## config.mk

```make
export PLATFORM = asap7
export DESIGN_NAME = apb_soc_ctrl_boot
export DESIGN_NICKNAME = d
export VERILOG_FILES = /design/src/rtl/apb_soc_ctrl_boot_pkg.sv /design/src/rtl/apb_soc_ctrl_boot_cluster_boot_seq.sv /design/src/rtl/apb_soc_ctrl_boot.sv
export SDC_FILE = /design/constraint.sdc
export NUM_CORES = 1
export LEC_CHECK = 0
export BUFFER_PORTS_ARGS = -buffer_cell BUFx2_ASAP7_75t_R
export CORE_MARGIN = 1.2
export CORE_UTILIZATION = 55
export CORNER = TC
export CTS_BUF_LIST = BUFx8_ASAP7_75t_R BUFx16f_ASAP7_75t_R
export CTS_CLUSTER_SIZE = 16
export DETAILED_ROUTE_END_ITERATION = 10
export GPL_ROUTABILITY_DRIVEN = 0
export GPL_TIMING_DRIVEN = 0
export HOLD_SLACK_MARGIN = 15.0
export MAX_ROUTING_LAYER = M5
export PLACE_DENSITY = 0.83
export REMOVE_ABC_BUFFERS = 1
export SETUP_SLACK_MARGIN = 15.0
export SLEW_MARGIN = 20
export SYNTH_ARGS = -nofsm -noshare
export SYNTH_HDL_FRONTEND = slang
export SYNTH_SLANG_ARGS = --single-unit
export TNS_END_PERCENT = 1
```

## constraint.sdc

```tcl
# times in ps, capacitances in fF
create_clock -name HCLK -period 320 [get_ports HCLK]
set_input_delay 32 -clock HCLK [delete_from_list [all_inputs] [get_ports HCLK]]
set_output_delay 32 -clock HCLK [all_outputs]
set_load 5 [all_outputs]
```

## src/rtl/apb_soc_ctrl_boot_pkg.sv

```systemverilog
// Shared definitions for the APB SoC control slave: register word offsets
// (PADDR[9:2]) and the cluster boot sequencer state encoding.
package apb_soc_ctrl_boot_pkg;

    // Word offsets, i.e. byte address >> 2
    localparam logic [7:0] REG_INFO      = 8'h04;  // 0x010
    localparam logic [7:0] REG_BOOT_CMD  = 8'h08;  // 0x020
    localparam logic [7:0] REG_BOOT_DLY  = 8'h09;  // 0x024
    localparam logic [7:0] REG_BOOT_ADDR = 8'h0A;  // 0x028
    localparam logic [7:0] REG_STATUS    = 8'h0B;  // 0x02C
    localparam logic [7:0] REG_RES_BASE  = 8'h40;  // 0x100

    // Cluster index width; supports up to 8 clusters
    localparam int IDX_W = 3;

    typedef enum logic [1:0] {
        IDLE = 2'd0,
        SCAN = 2'd1,
        WAIT = 2'd2
    } boot_state_e;

endpackage

```

## src/rtl/apb_soc_ctrl_boot_cluster_boot_seq.sv

```systemverilog
// Cluster boot sequencer: walks the latched start mask one cluster at a time,
// raising each selected fetch-enable and then holding off for the programmed
// delay before moving on. Fetch-enables are sticky until a clear command.
module cluster_boot_seq
    import apb_soc_ctrl_boot_pkg::*;
#(
    parameter int NB_CLUSTERS = 1,
    parameter int DLY_WIDTH   = 8
) (
    input  logic                   HCLK,
    input  logic                   HRESETn,
    input  logic                   start_i,
    input  logic                   clear_i,
    input  logic [NB_CLUSTERS-1:0] mask_i,
    input  logic [DLY_WIDTH-1:0]   dly_i,
    output logic [NB_CLUSTERS-1:0] fetch_en_o,
    output logic                   busy_o,
    output logic [IDX_W-1:0]       idx_o
);

    localparam logic [IDX_W-1:0] LAST_IDX = IDX_W'(NB_CLUSTERS - 1);

    boot_state_e          state_q, state_d;
    logic [IDX_W-1:0]     idx_q, idx_d;
    logic [DLY_WIDTH-1:0] cnt_q, cnt_d;
    // Mask and enables padded to 8 bits so idx can index them for any cluster count
    logic [7:0]           mask_q, mask_d;
    logic [7:0]           fe_q, fe_d;

    // Next-state logic: scan the mask, set enables, count down the delay
    always_comb begin
        state_d = state_q;
        idx_d   = idx_q;
        cnt_d   = cnt_q;
        mask_d  = mask_q;
        fe_d    = fe_q;
        case (state_q)
            IDLE: begin
                if (clear_i) begin
                    fe_d = '0;
                end else if (start_i) begin
                    mask_d  = 8'(mask_i);
                    idx_d   = '0;
                    state_d = SCAN;
                end
            end
            SCAN: begin
                if (mask_q[idx_q]) begin
                    fe_d[idx_q] = 1'b1;
                    cnt_d       = dly_i;
                    state_d     = WAIT;
                end else if (idx_q == LAST_IDX) begin
                    idx_d   = '0;
                    state_d = IDLE;
                end else begin
                    idx_d = idx_q + IDX_W'(1);
                end
            end
            WAIT: begin
                if (cnt_q != '0) begin
                    cnt_d = cnt_q - DLY_WIDTH'(1);
                end else if (idx_q == LAST_IDX) begin
                    idx_d   = '0;
                    state_d = IDLE;
                end else begin
                    idx_d   = idx_q + IDX_W'(1);
                    state_d = SCAN;
                end
            end
            default: begin
                state_d = IDLE;
                idx_d   = '0;
            end
        endcase
    end

    // Sequencer state; asynchronous reset drops all enables immediately
    always_ff @(posedge HCLK or negedge HRESETn) begin
        if (!HRESETn) begin
            state_q <= IDLE;
            idx_q   <= '0;
            cnt_q   <= '0;
            mask_q  <= '0;
            fe_q    <= '0;
        end else begin
            state_q <= state_d;
            idx_q   <= idx_d;
            cnt_q   <= cnt_d;
            mask_q  <= mask_d;
            fe_q    <= fe_d;
        end
    end

    assign fetch_en_o = fe_q[NB_CLUSTERS-1:0];
    assign busy_o     = (state_q != IDLE);
    assign idx_o      = idx_q;

endmodule

```

## src/rtl/apb_soc_ctrl_boot.sv

```systemverilog
// APB SoC control slave: per-core resource registers, boot address/delay
// registers and a sequenced cluster boot controller.
module apb_soc_ctrl_boot
    import apb_soc_ctrl_boot_pkg::*;
#(
    parameter int          APB_ADDR_WIDTH = 12,
    parameter int          NB_CLUSTERS    = 1,
    parameter int          NB_CORES       = 4,
    parameter int          RES_WIDTH      = 8,
    parameter int          DLY_WIDTH      = 8,
    parameter logic [31:0] BOOT_ADDR_RST  = 32'h1C00_0000
) (
    input  logic                                    HCLK,
    input  logic                                    HRESETn,
    input  logic [APB_ADDR_WIDTH-1:0]               PADDR,
    input  logic [31:0]                             PWDATA,
    input  logic                                    PWRITE,
    input  logic                                    PSEL,
    input  logic                                    PENABLE,
    output logic [31:0]                             PRDATA,
    output logic                                    PREADY,
    output logic                                    PSLVERR,
    output logic [NB_CLUSTERS-1:0]                  cluster_fetch_en_o,
    output logic [31:0]                             boot_addr_o,
    output logic [NB_CLUSTERS*NB_CORES*RES_WIDTH-1:0] res_core_o
);

    localparam int NB_RES = NB_CLUSTERS * NB_CORES;

    logic [7:0]             addr_w;
    logic                   access, sel_info, sel_cmd, sel_dly, sel_addr, sel_status;
    logic                   res_hit, mapped, err, wr_en;
    logic                   busy, seq_start, seq_clear;
    logic [IDX_W-1:0]       idx;
    logic [NB_RES-1:0]      res_sel;
    logic [NB_RES*RES_WIDTH-1:0] res_flat;
    logic [DLY_WIDTH-1:0]   boot_dly_q, boot_dly_d;
    logic [31:0]            boot_addr_q, boot_addr_d;
    logic [31:0]            rdata;
    logic                   unused_addr;

    assign addr_w      = PADDR[9:2];
    assign unused_addr = ^{PADDR[APB_ADDR_WIDTH-1:10], PADDR[1:0]};
    assign access      = PSEL & PENABLE;
    assign sel_info    = (addr_w == REG_INFO);
    assign sel_cmd     = (addr_w == REG_BOOT_CMD);
    assign sel_dly     = (addr_w == REG_BOOT_DLY);
    assign sel_addr    = (addr_w == REG_BOOT_ADDR);
    assign sel_status  = (addr_w == REG_STATUS);
    assign res_hit     = |res_sel;
    assign mapped      = sel_info | sel_cmd | sel_dly | sel_addr | sel_status | res_hit;

    // Rejected accesses: unmapped, writes to read-only, boot controls while busy
    assign err   = ~mapped
                 | (PWRITE & (sel_info | sel_status))
                 | (PWRITE & busy & (sel_cmd | sel_addr));
    assign wr_en = access & PWRITE & ~err;

    assign seq_clear = wr_en & sel_cmd & PWDATA[31];
    assign seq_start = wr_en & sel_cmd & ~PWDATA[31] & (|PWDATA[NB_CLUSTERS-1:0]);

    cluster_boot_seq #(
        .NB_CLUSTERS (NB_CLUSTERS),
        .DLY_WIDTH   (DLY_WIDTH)
    ) u_seq (
        .HCLK       (HCLK),
        .HRESETn    (HRESETn),
        .start_i    (seq_start),
        .clear_i    (seq_clear),
        .mask_i     (PWDATA[NB_CLUSTERS-1:0]),
        .dly_i      (boot_dly_q),
        .fetch_en_o (cluster_fetch_en_o),
        .busy_o     (busy),
        .idx_o      (idx)
    );

    // Per-core resource registers
    for (genvar k = 0; k < NB_RES; k++) begin : g_core
        logic [RES_WIDTH-1:0] res_q, res_d;

        assign res_sel[k] = (addr_w == (REG_RES_BASE + 8'(k)));

        // Capture the low RES_WIDTH bits of a write to this core's slot
        always_comb begin
            res_d = res_q;
            if (wr_en && res_sel[k]) begin
                res_d = PWDATA[RES_WIDTH-1:0];
            end
        end

        // Resource register storage
        always_ff @(posedge HCLK or negedge HRESETn) begin
            if (!HRESETn) begin
                res_q <= '0;
            end else begin
                res_q <= res_d;
            end
        end

        assign res_flat[k*RES_WIDTH +: RES_WIDTH] = res_q;
    end

    // Boot delay and boot address write updates
    always_comb begin
        boot_dly_d  = boot_dly_q;
        boot_addr_d = boot_addr_q;
        if (wr_en && sel_dly) begin
            boot_dly_d = PWDATA[DLY_WIDTH-1:0];
        end
        if (wr_en && sel_addr) begin
            boot_addr_d = PWDATA;
        end
    end

    // Boot delay and boot address storage
    always_ff @(posedge HCLK or negedge HRESETn) begin
        if (!HRESETn) begin
            boot_dly_q  <= '0;
            boot_addr_q <= BOOT_ADDR_RST;
        end else begin
            boot_dly_q  <= boot_dly_d;
            boot_addr_q <= boot_addr_d;
        end
    end

    // Read mux; BOOT_CMD and unmapped addresses read as zero
    always_comb begin
        rdata = '0;
        if (sel_info) begin
            rdata = {16'(NB_CORES), 16'(NB_CLUSTERS)};
        end else if (sel_dly) begin
            rdata = 32'(boot_dly_q);
        end else if (sel_addr) begin
            rdata = boot_addr_q;
        end else if (sel_status) begin
            rdata[31]                = busy;
            rdata[26:24]             = idx;
            rdata[NB_CLUSTERS-1:0]   = cluster_fetch_en_o;
        end else begin
            for (int k = 0; k < NB_RES; k++) begin
                if (res_sel[k]) begin
                    rdata = 32'(res_flat[k*RES_WIDTH +: RES_WIDTH]);
                end
            end
        end
    end

    assign PRDATA      = PSEL ? rdata : 32'd0;
    assign PSLVERR     = access & err;
    assign PREADY      = 1'b1;
    assign boot_addr_o = boot_addr_q;
    assign res_core_o  = res_flat;

endmodule
```

==> results of run 1 <==
area by class of cell:
type	count	area [um^2]
clock buffer	10	1.750
timing repair buffer	216	17.48
tap	84	2.449
tie	88	3.849
clock inverter	5	0.3208
fill	635	34.22
inverter	84	3.893
multi-input combinational	318	32.88
sequential	87	32.98
per-layer routing:
metal	global-route usage	wire (um)	vias up
M3	0.2290	944	560
M5	0.05577	130	0
M7	-	0	-
M2	0.2396	550	3231
M1	-	-	2244
M4	0.02902	238	127
M6	-	0	0
power groups by stage:
| stage | Clock (mW) | Combinational [mW] | Sequential (mW) |
|---|---|---|---|
| after floorplan | 0 | 0.0310 | 0.241 |
| after global placement | 0 | 0.0576 | 0.242 |
| after detailed placement | 0 | 0.0625 | 0.242 |
| after CTS | 0.223 | 0.0703 | 0.236 |
| after global routing | 0.233 | 0.0785 | 0.236 |
| final | 0.222 | 0.0745 | 0.236 |
final timing paths:
path	to	depth (start not counted)	slack [ps]
setup / recovery	PRDATA[4]	7	2
hold / removal	boot_addr_o[25]$_DFFE_PN0P_	4	16
setup reg to reg	u_seq.idx_o[1]$_DFFE_PN0P_	7	5
hold reg to reg	u_seq.fe_q[0]$_DFFE_PN0P_	1	58
max in group asynchronous	boot_addr_o[28]$_DFFE_PN1P_	5	238
min in group HCLK	boot_addr_o[11]$_DFFE_PN0P_	3	17
repair_timing:
item	in CTS	in global routing
endpoints found under the hold margin	105	12
hold buffers	35	12
endpoints found under the setup margin	67	61
gates cloned	0	2
gates resized for setup	13	2
setup buffers	1	18
pin swaps	5	7
through the flow:
step	util	area (um^2)	setup TNS [ps]	worst slack [ps]	power, mW
4_1_cts	0.7160	92.95	-19.22	-11.33	0.5288
3_3_place_gp	0.6618	85.92	-6494	-110.2	0.2997
6_report	0.7364	95.60	0	2.297	0.5318
5_1_grt	0.7364	95.60	-1.125	-0.7074	0.5476
2_1_floorplan	-	73.12	-1842	-31.29	0.2723
3_5_place_dp	0.6772	87.92	-1145	-44.65	0.3042
sequential cells by signal (all words and copies together) (netlist names):
register	count
boot_dly_q	8
u_seq.fe_q	1
u_seq.cnt_q	8
u_seq.idx_o	3
g_core.res_q	32
boot_addr_o	32
u_seq.state_q	2
u_seq.mask_q	1
critical path, delay by kind of cell:
family | cells | cell delay [ps]
AO/OA/AOI/OAI | 2 | 56
buffers and inverters | 3 | 79
AND/OR/NAND/NOR | 2 | 113
synthesized netlist by cell type (2+ instances only):
cell         number  area [um^2]
OR2x2             5       0.4374
BUFx6f            4       0.5832
OR4x1             6       0.6124
AND5x1            2       0.2333
AND4x2            2       0.2333
NAND3x1           4       0.6415
OAI22x1          18        2.624
OA211x2           4       0.4666
BUFx3            11       0.9623
AND4x1            6       0.6124
NOR2x1            8       0.6998
AO22x1            3       0.3937
AOI21x1           3       0.3499
DFFASRHQNx1      87        32.98
BUFx12f           5        1.312
OAI21x1           3       0.3499
NAND2x2           2       0.2916
AND3x1           28        2.449
BUFx2            13       0.9477
AND2x2            5       0.4374
INVx2             2       0.1166
INVx1            80        3.499
OR5x1             5       0.5832
AO32x1            2       0.2333
OA21x2           88        8.981
AO21x1           45        3.937
NAND2x1          58        5.074
AO221x1           9        1.312
OR3x1             3       0.2624
cells by family after synthesis:
family / Yosys count
other: 1
buffers and inverters: 118
flip-flops: 87
AND/OR/NAND/NOR: 137
AO/OA/AOI/OAI: 179
==> run_results.csv, run 1 <==
group,metric,value,unit
power,irDropWorstVdd,0.002532,V
place,portBuffers,142,
synth,synth_cells,522,
critical_path,critPathCaptureType,"output port",
critical_path,crit_chain,"BUFx2 > OR4x1 > OR5x2 > INVx5 > AO22x1 > OA21x2 > BUFx2",
critical_path,crit_fanout,23,
synth,synthAdderAreaFrac,0,
finish,syn_to_final_growth,30.54,%
finish,drive_gt1_frac,0.4369,
sta,fin_hold_ws,16.07,ps
drt,first_pass_iters,4,
synth,synth_area,73.24,um^2
floorplanning,core_area,129.8,um^2
clock_network,clock_latency,54,ps
clock_network,cts_made_buffers,9,
synth,synth_compound_area_frac,0.2632,
clock_network,cts_max_level,3,
synth,synth_comb_area_leader,"compound AO/OA/AOI/OAI gates",
critical_path,r2r_start,"u_seq.state_q[1]$_DFFE_PN0P_",
drt,vias,6162,
synth,synth-simple-area-share,0.1798,
grt,grt_pass1_wl,2.787,mm
critical_path,critPathArrivalTime,286,ps
floorplanning,rows,42,
sta,rsz0062_at_grt,"yes",
sta,relSlewSlack,0.5866,
critical_path,cpPeakStageDelay,69,ps
drt,vias_per_cell,6.908,
place,dp.cells,809,
sta,tightest_slew,132.3,ps
synth,synth-seq-cells,87,
grt,overflow,0,
critical_path,start_kind,"primary input",
grt,grt_max_degree,34,
sta,finalHoldViolations,0,
run,maxCapViolCount,0,
finish,final_cells,892,
sta,maxSlewViolCount,0,
power,p_seq_frac,0.443,
floorplanning,io_pins,148,
critical_path,crit_type,"primary input to output port",
power,p_leak,91.72,nW
clock_network,clk_pin_slew,16,ps
clock_network,cts_tree,"built",
sta,setup_viol,0,
critical_path,critPathSlowestCell,"OR5x2",
drt,drt_iter0_markers,198,
drt,drc,0,
synth,synthArstFlopShare,1.000,
power,p_int,0.3725,mW
clock_network,clk_path_buf_depth,2,
place,place_hpwl,1.321,mm
drt,drtAntennaViolNets,0,
critical_path,critPathMostFrequentCell,"BUFx2",
synth,avgSynthCellArea,0.1403,um^2
floorplanning,die-height,13.94,um
sta,fin_crit,317.7,ps
hold_path,min_path_type,"primary input to async pin",
power,swShare,0.2994,
sta,post-route-period-util,0.9928,
sta,fin_worst_skew,2.739,ps
drt,wl_per_cell,2.089,um
synth,synth_ff_type,"DFFASRHQNx1",
synth,synth_cell_types,40,
floorplanning,die_w,13.94,um
grt,grt.total_usage,0.1472,
power,power-per-cell-area,5563,nW/um^2
synth,synth_xor_area_frac,0,
finish,nets,853,
power,p_clk_frac,0.417,
floorplanning,dieArea,194.3,um^2
critical_path,setup.worst_path.start,"PADDR[4]",
clock_network,cts.sinks,87,
power,p_comb_frac,0.140,
grt,grt_pass1_vias,5504,
synth,ys_warn_count,1,
floorplanning,initial_core_util,0.5641,
critical_path,worstPathRequired,288,ps
sta,max_freq,3148,MHz
clock_network,root_buffer,"BUFx8",
drt,drt-total-wl,1.863,mm
synth,yosysSeqAreaShare,0.4503,
finish,layout_common_cells,"185 x BUFx2, 88 x OA21x2, 88 x TIEHIx1",
power,p_switching,0.1592,mW
finish,num_antenna_cells,0,
outcome,status,"finished clean",
finish,layout_commonest_cell,"BUFx2",
(Power assumes the default switching activity.)
==> run 2: changes to the inputs <==
Settings changed: SETUP_SLACK_MARGIN 15.0 to 30.0.
==> run 2 against run 1 <==
  * Die area stayed put
  * Flip-flop and latch count unchanged
  * Global-route usage up 0.73 points
  * Setup slack better by 14 ps
  * Critical path depth is the same
  * Clock skew rose by 0.10 ps
  * Combinational power rose by 6.0%
==> run_results.csv, run 2 (same netlist as run 1, synthesis figures left out) <==
group,metric,value,unit
finish,layout_common_cells,"174 x BUFx2, 88 x OA21x2, 88 x TIEHIx1",
clock_network,root_buffer,"BUFx8",
drt,wl_per_cell,2.117,um
floorplanning,initial_core_util,0.5641,
power,p_int,0.3746,mW
drt,first_pass_iters,4,
floorplanning,die-height,13.94,um
critical_path,start_kind,"primary input",
grt,grt.total_usage,0.1545,
power,p_switching,0.1607,mW
clock_network,cts.sinks,87,
critical_path,cpPeakStageDelay,79,ps
floorplanning,io_pins,148,
finish,num_antenna_cells,0,
critical_path,cp-endpoint,"PRDATA[3]",
place,place_hpwl,1.321,mm
clock_network,cts_max_level,3,
critical_path,crit_chain,"BUFx6f > OR4x1 > OR5x2 > OAI22x1 > AO221x1 > OA21x2 > BUFx3",
power,p_clk_frac,0.416,
floorplanning,rows,42,
finish,layout_commonest_cell,"BUFx2",
grt,overflow,0,
sta,max_freq,3293,MHz
drt,drtAntennaViolNets,0,
critical_path,cp_top_family,"simple AND/OR/NAND/NOR gates",
sta,maxSlewViolCount,0,
drt,drc,0,
clock_network,clock_latency,54,ps
power,p_seq_frac,0.437,
sta,relSlewSlack,0.5938,
clock_network,cts_tree,"built",
clock_network,clk_pin_slew,17,ps
place,portBuffers,142,
critical_path,crit_type,"primary input to output port",
power,power-per-cell-area,5543,nW/um^2
sta,fin_worst_skew,2.842,ps
power,p_comb_frac,0.148,
critical_path,critPathSlowestCell,"OR5x2",
critical_path,reg2reg_slack,28,ps
grt,grt_pass1_vias,5641,
drt,vias,6304,
drt,drt_iter0_markers,180,
drt,wl_m4,254,um
finish,finish.instance_area,96.61,um^2
finish,syn_to_final_growth,31.91,%
floorplanning,core_area,129.8,um^2
hold_path,min_path_type,"primary input to async pin",
critical_path,worstReg2RegEnd,"g_core[1].res_q[0]$_DFFE_PN0P_",
clock_network,clk_path_buf_depth,2,
grt,grt_pass1_wl,2.907,mm
sta,post-route-period-util,0.9490,
critical_path,r2r_cells,7,
sta,rsz0062_at_grt,"yes",
clock_network,cts_made_buffers,9,
finish,final_cells,896,
floorplanning,dieArea,194.3,um^2
finish,nets,857,
floorplanning,die_w,13.94,um
outcome,status,"finished clean",
critical_path,setup.worst_path.start,"PADDR[7]",
finish,register_area,32.98,um^2
drt,wl_m2,567,um
critical_path,worstPathRequired,288,ps
drt,dr_wl_m3,949,um
power,irDropWorstVdd,0.002544,V
critical_path,r2r_start,"u_seq.state_q[0]$_DFFE_PN0P_",
place,dpl_cell_area,87.92,um^2
power,swShare,0.3002,
sta,fin_crit,303.7,ps
sta,setup_viol,0,
sta,tightest_slew,130.0,ps
critical_path,critPathArrivalTime,272,ps
grt,grt_max_degree,34,
finish,drive_gt1_frac,0.4397,
power,p_leak,94.47,nW
drt,drt-total-wl,1.897,mm
critical_path,crit_fanout,6,
sta,tns,0,ps
critical_path,critPathCaptureType,"output port",
drt,top_layer_used,"M5",
drt,vias_per_cell,7.036,
place,dp.cells,809,
finish,multi_input_area,32.88,um^2
finish,num-fill-cells,628,
run,maxCapViolCount,0,
sta,finalHoldViolations,0,
critical_path,worst-path-stages,7,
critical_path,critPathBufInv,2,
## run 2: timing repair
action	CTS	global route
pin swaps	10	9
endpoints found under the setup margin	100	35
hold buffers	35	12
setup buffers	21	1
gates resized for setup	27	9
gates cloned	3	0
endpoints found under the hold margin	105	12
## run 2: worst min-delay path by stage
stage / from / endpoint / slack [ps] / cells past startpoint
6_report: HRESETn / boot_addr_o[25]$_DFFE_PN0P_ / 15 / 4
5_1_grt: PWDATA[11] / boot_addr_o[11]$_DFFE_PN0P_ / 15 / 3
4_1_cts: PWDATA[13] / boot_addr_o[13]$_DFFE_PN0P_ / 15 / 3
3_5_place_dp: HRESETn / u_seq.idx_o[1]$_DFFE_PN0P_ / 36 / 1
3_3_place_gp: u_seq.fe_q[0]$_DFFE_PN0P_ / u_seq.fe_q[0]$_DFFE_PN0P_ / 58 / 1
2_1_floorplan: HRESETn / boot_addr_o[26]$_DFFE_PN1P_ / 5 / 0
## run 2: worst register-to-register path, delay by kind of cell, from the launching register on
family,cells,stage delay [ps]
simple gates,2,59
compound gates,3,97
buf+inv,2,54
flops,1,64
## run 2: through the flow
step	hold WS [ps]	setup slack [ps]	util	power, mW
detailed placement	35.96	-44.65	0.6772	0.3042
floorplan	5.332	-31.29	-	0.2723
global route	15.13	12.99	0.7442	0.5501
CTS	15.14	16.94	0.7352	0.5316
global placement	58.02	-110.2	0.6618	0.2997
finish	14.96	16.33	0.7442	0.5355
## run 2: layer usage
metal  GRT usage  vias up
M1             -     2252
M7             -        -
M5       0.05427        0
M3        0.2430      584
M2        0.2539     3345
M4       0.02861      123
M6             -        0
## run 2: power groups by stage
stage	sequential, mW	clock [mW]	combinational, mW
finish	0.234	0.223	0.0790
global route	0.234	0.233	0.0831
CTS	0.234	0.223	0.0749
detailed placement	0.242	0	0.0625
global placement	0.242	0	0.0576
floorplan	0.241	0	0.0310
## run 2: area by class of cell
cell class / instances / share of cell area
flip-flops and latches: 87 / 0.3414
multi-input cells: 318 / 0.3403
repair buffers: 219 / 0.1908
inverters: 84 / 0.04030
tie cells: 88 / 0.03984
well taps: 84 / 0.02535
clock buffers: 10 / 0.01811
clock inverters: 5 / 0.003320
repair inverters: 1 / 0.0006037
==> run 3: changes to the inputs <==
Settings changed: ABC_CLOCK_PERIOD_IN_PS from default to 320, PLACE_DENSITY 0.83 to default, PLACE_DENSITY_LB_ADDON from default to 0.2.
==> run 3 against run 2 <==
  * Critical path depth is 1 higher
  * Total power decreased by 2.5%
  * First-iteration DRC count grew 2.8%
  * Highest routed layer unchanged
==> run_results.csv, run 3 (same netlist as run 1, synthesis figures left out) <==
group,metric,value,unit
drt,wl_m2,592,um
floorplanning,die_w,13.94,um
finish,drive_gt1_frac,0.4353,
sta,setup_viol,0,
sta,tightest_slew,126.4,ps
critical_path,cpPeakStageDelay,56,ps
drt,vias,6154,
finish,nets,848,
drt,drtAntennaViolNets,0,
clock_network,clk_pin_slew,17,ps
drt,drt_iter0_markers,185,
power,irDropWorstVdd,0.002993,V
critical_path,crit_fanout,6,
grt,grt_pass1_vias,5627,
finish,num-fill-cells,706,
sta,finalHoldViolations,0,
critical_path,critPathBufInv,3,
critical_path,cp_top_family,"simple AND/OR/NAND/NOR gates",
sta,relSlewSlack,0.6049,
drt,drt-total-wl,1.875,mm
hold_path,min_path_type,"primary input to flip-flop",
grt,grt_max_degree,37,
outcome,status,"finished clean",
finish,syn_to_final_growth,30.92,%
sta,fin_crit,308.7,ps
floorplanning,dieArea,194.3,um^2
drt,wl_per_cell,2.111,um
drt,vias_per_cell,6.930,
finish,final_cells,888,
finish,layout_commonest_cell,"BUFx2",
critical_path,critPathSlowestCell,"OR3x2",
drt,wl_m4,225,um
critical_path,crit_chain,"BUFx12f > OR4x1 > OR3x2 > NOR2x2 > BUFx4f > AO221x1 > OA21x2 > BUFx3",
power,p_total,0.5221,mW
floorplanning,die-height,13.94,um
floorplanning,initial_core_util,0.5641,
power,power-per-cell-area,5445,nW/um^2
critical_path,worstPathRequired,288,ps
critical_path,start_kind,"primary input",
sta,fin_worst_skew,3.239,ps
grt,grt.total_usage,0.1509,
place,dp.cells,807,
drt,drc,0,
run,maxCapViolCount,0,
sta,post-route-period-util,0.9646,
finish,num_antenna_cells,0,
sta,rsz0062_at_grt,"yes",
floorplanning,io_pins,148,
floorplanning,rows,42,
clock_network,clk_path_buf_depth,2,
place,portBuffers,142,
grt,overflow,0,
clock_network,cts.sinks,87,
place,place_hpwl,1.309,mm
power,p_leak,93.35,nW
clock_network,cts_max_level,3,
critical_path,crit_type,"primary input to output port",
sta,max_freq,3240,MHz
drt,first_pass_iters,4,
grt,grt_pass1_wl,2.853,mm
clock_network,cts_made_buffers,9,
critical_path,critPathArrivalTime,277,ps
sta,maxSlewViolCount,0,
floorplanning,core_area,129.8,um^2
critical_path,critPathCaptureType,"output port",
drt,dr_wl_m3,929,um
finish,layout_common_cells,"167 x BUFx2, 88 x OA21x2, 88 x TIEHIx1",
clock_network,root_buffer,"BUFx8",
clock_network,cts_tree,"built",
clock_network,clock_latency,55,ps
run 3: path summary, 6_finish.rpt:
check	cells after the start	end	startpoint	slack (ps)
max	8	PRDATA[2]	PADDR[6]	11
min	3	boot_addr_o[29]$_DFFE_PN0P_	PWDATA[29]	17
max reg2reg	6	boot_addr_o[5]$_DFFE_PN0P_	u_seq.state_q[0]$_DFFE_PN0P_	14
min reg2reg	1	u_seq.fe_q[0]$_DFFE_PN0P_	u_seq.fe_q[0]$_DFFE_PN0P_	58
max in group asynchronous	6	boot_addr_o[30]$_DFFE_PN0P_	HRESETn	210
min in group asynchronous	4	boot_addr_o[26]$_DFFE_PN1P_	HRESETn	22
run 3: metrics by stage:
stage / TNS [ps] / setup slack [ps] / instance area, um^2 / util / hold WS (ps)
floorplan: -1842 / -31.29 / 73.12 / - / 5.332
global placement: -6591 / -109.6 / 85.92 / 0.6618 / 58.14
detailed placement: -2076 / -47.11 / 87.45 / 0.6736 / 45.32
CTS: 0 / 2.724 / 93.69 / 0.7217 / 15.74
global route: 0 / 6.043 / 95.88 / 0.7385 / 15.18
finish: 0 / 11.34 / 95.88 / 0.7385 / 16.96
run 3: repair_timing:
item	4_1_cts	5_1_grt
setup buffers	12	13
endpoints found under the hold margin	97	2
pin swaps	6	6
endpoints found under the setup margin	104	43
gates resized for setup	11	26
cloned	1	1
hold buffers	36	2
run 3: layout make-up:
cell class                      count  area, um^2  area share
Tie cell                           88       3.849     0.04015
Clock inverter                      7      0.3937    0.004106
Sequential cell                    87       32.98      0.3440
Inverter                           84       3.893     0.04060
Clock buffer                        9       1.575     0.01642
Timing Repair Buffer              212       17.80      0.1857
Tap cell                           84       2.449     0.02555
Multi-Input combinational cell    317       32.94      0.3435
run 3: report_power, final:
part | total, mW | switching (mW) | internal, mW
clock | 0.213 | 0.111 | 0.101
combinational | 0.0746 | 0.0432 | 0.0313
sequential | 0.235 | 0.00450 | 0.230
run 3: per-layer routing:
metal,GRT usage,part of all wire,up-vias
M2,0.2483,0.32,3249
M3,0.2339,0.50,543
M7,-,0,-
M5,0.05385,0.068,0
M1,-,-,2236
M6,-,0,0
M4,0.03127,0.12,126
run 3: worst min-delay path, stage by stage:
cell	delay (ps)
BUFx2	15
BUFx2	17
OA21x2	22
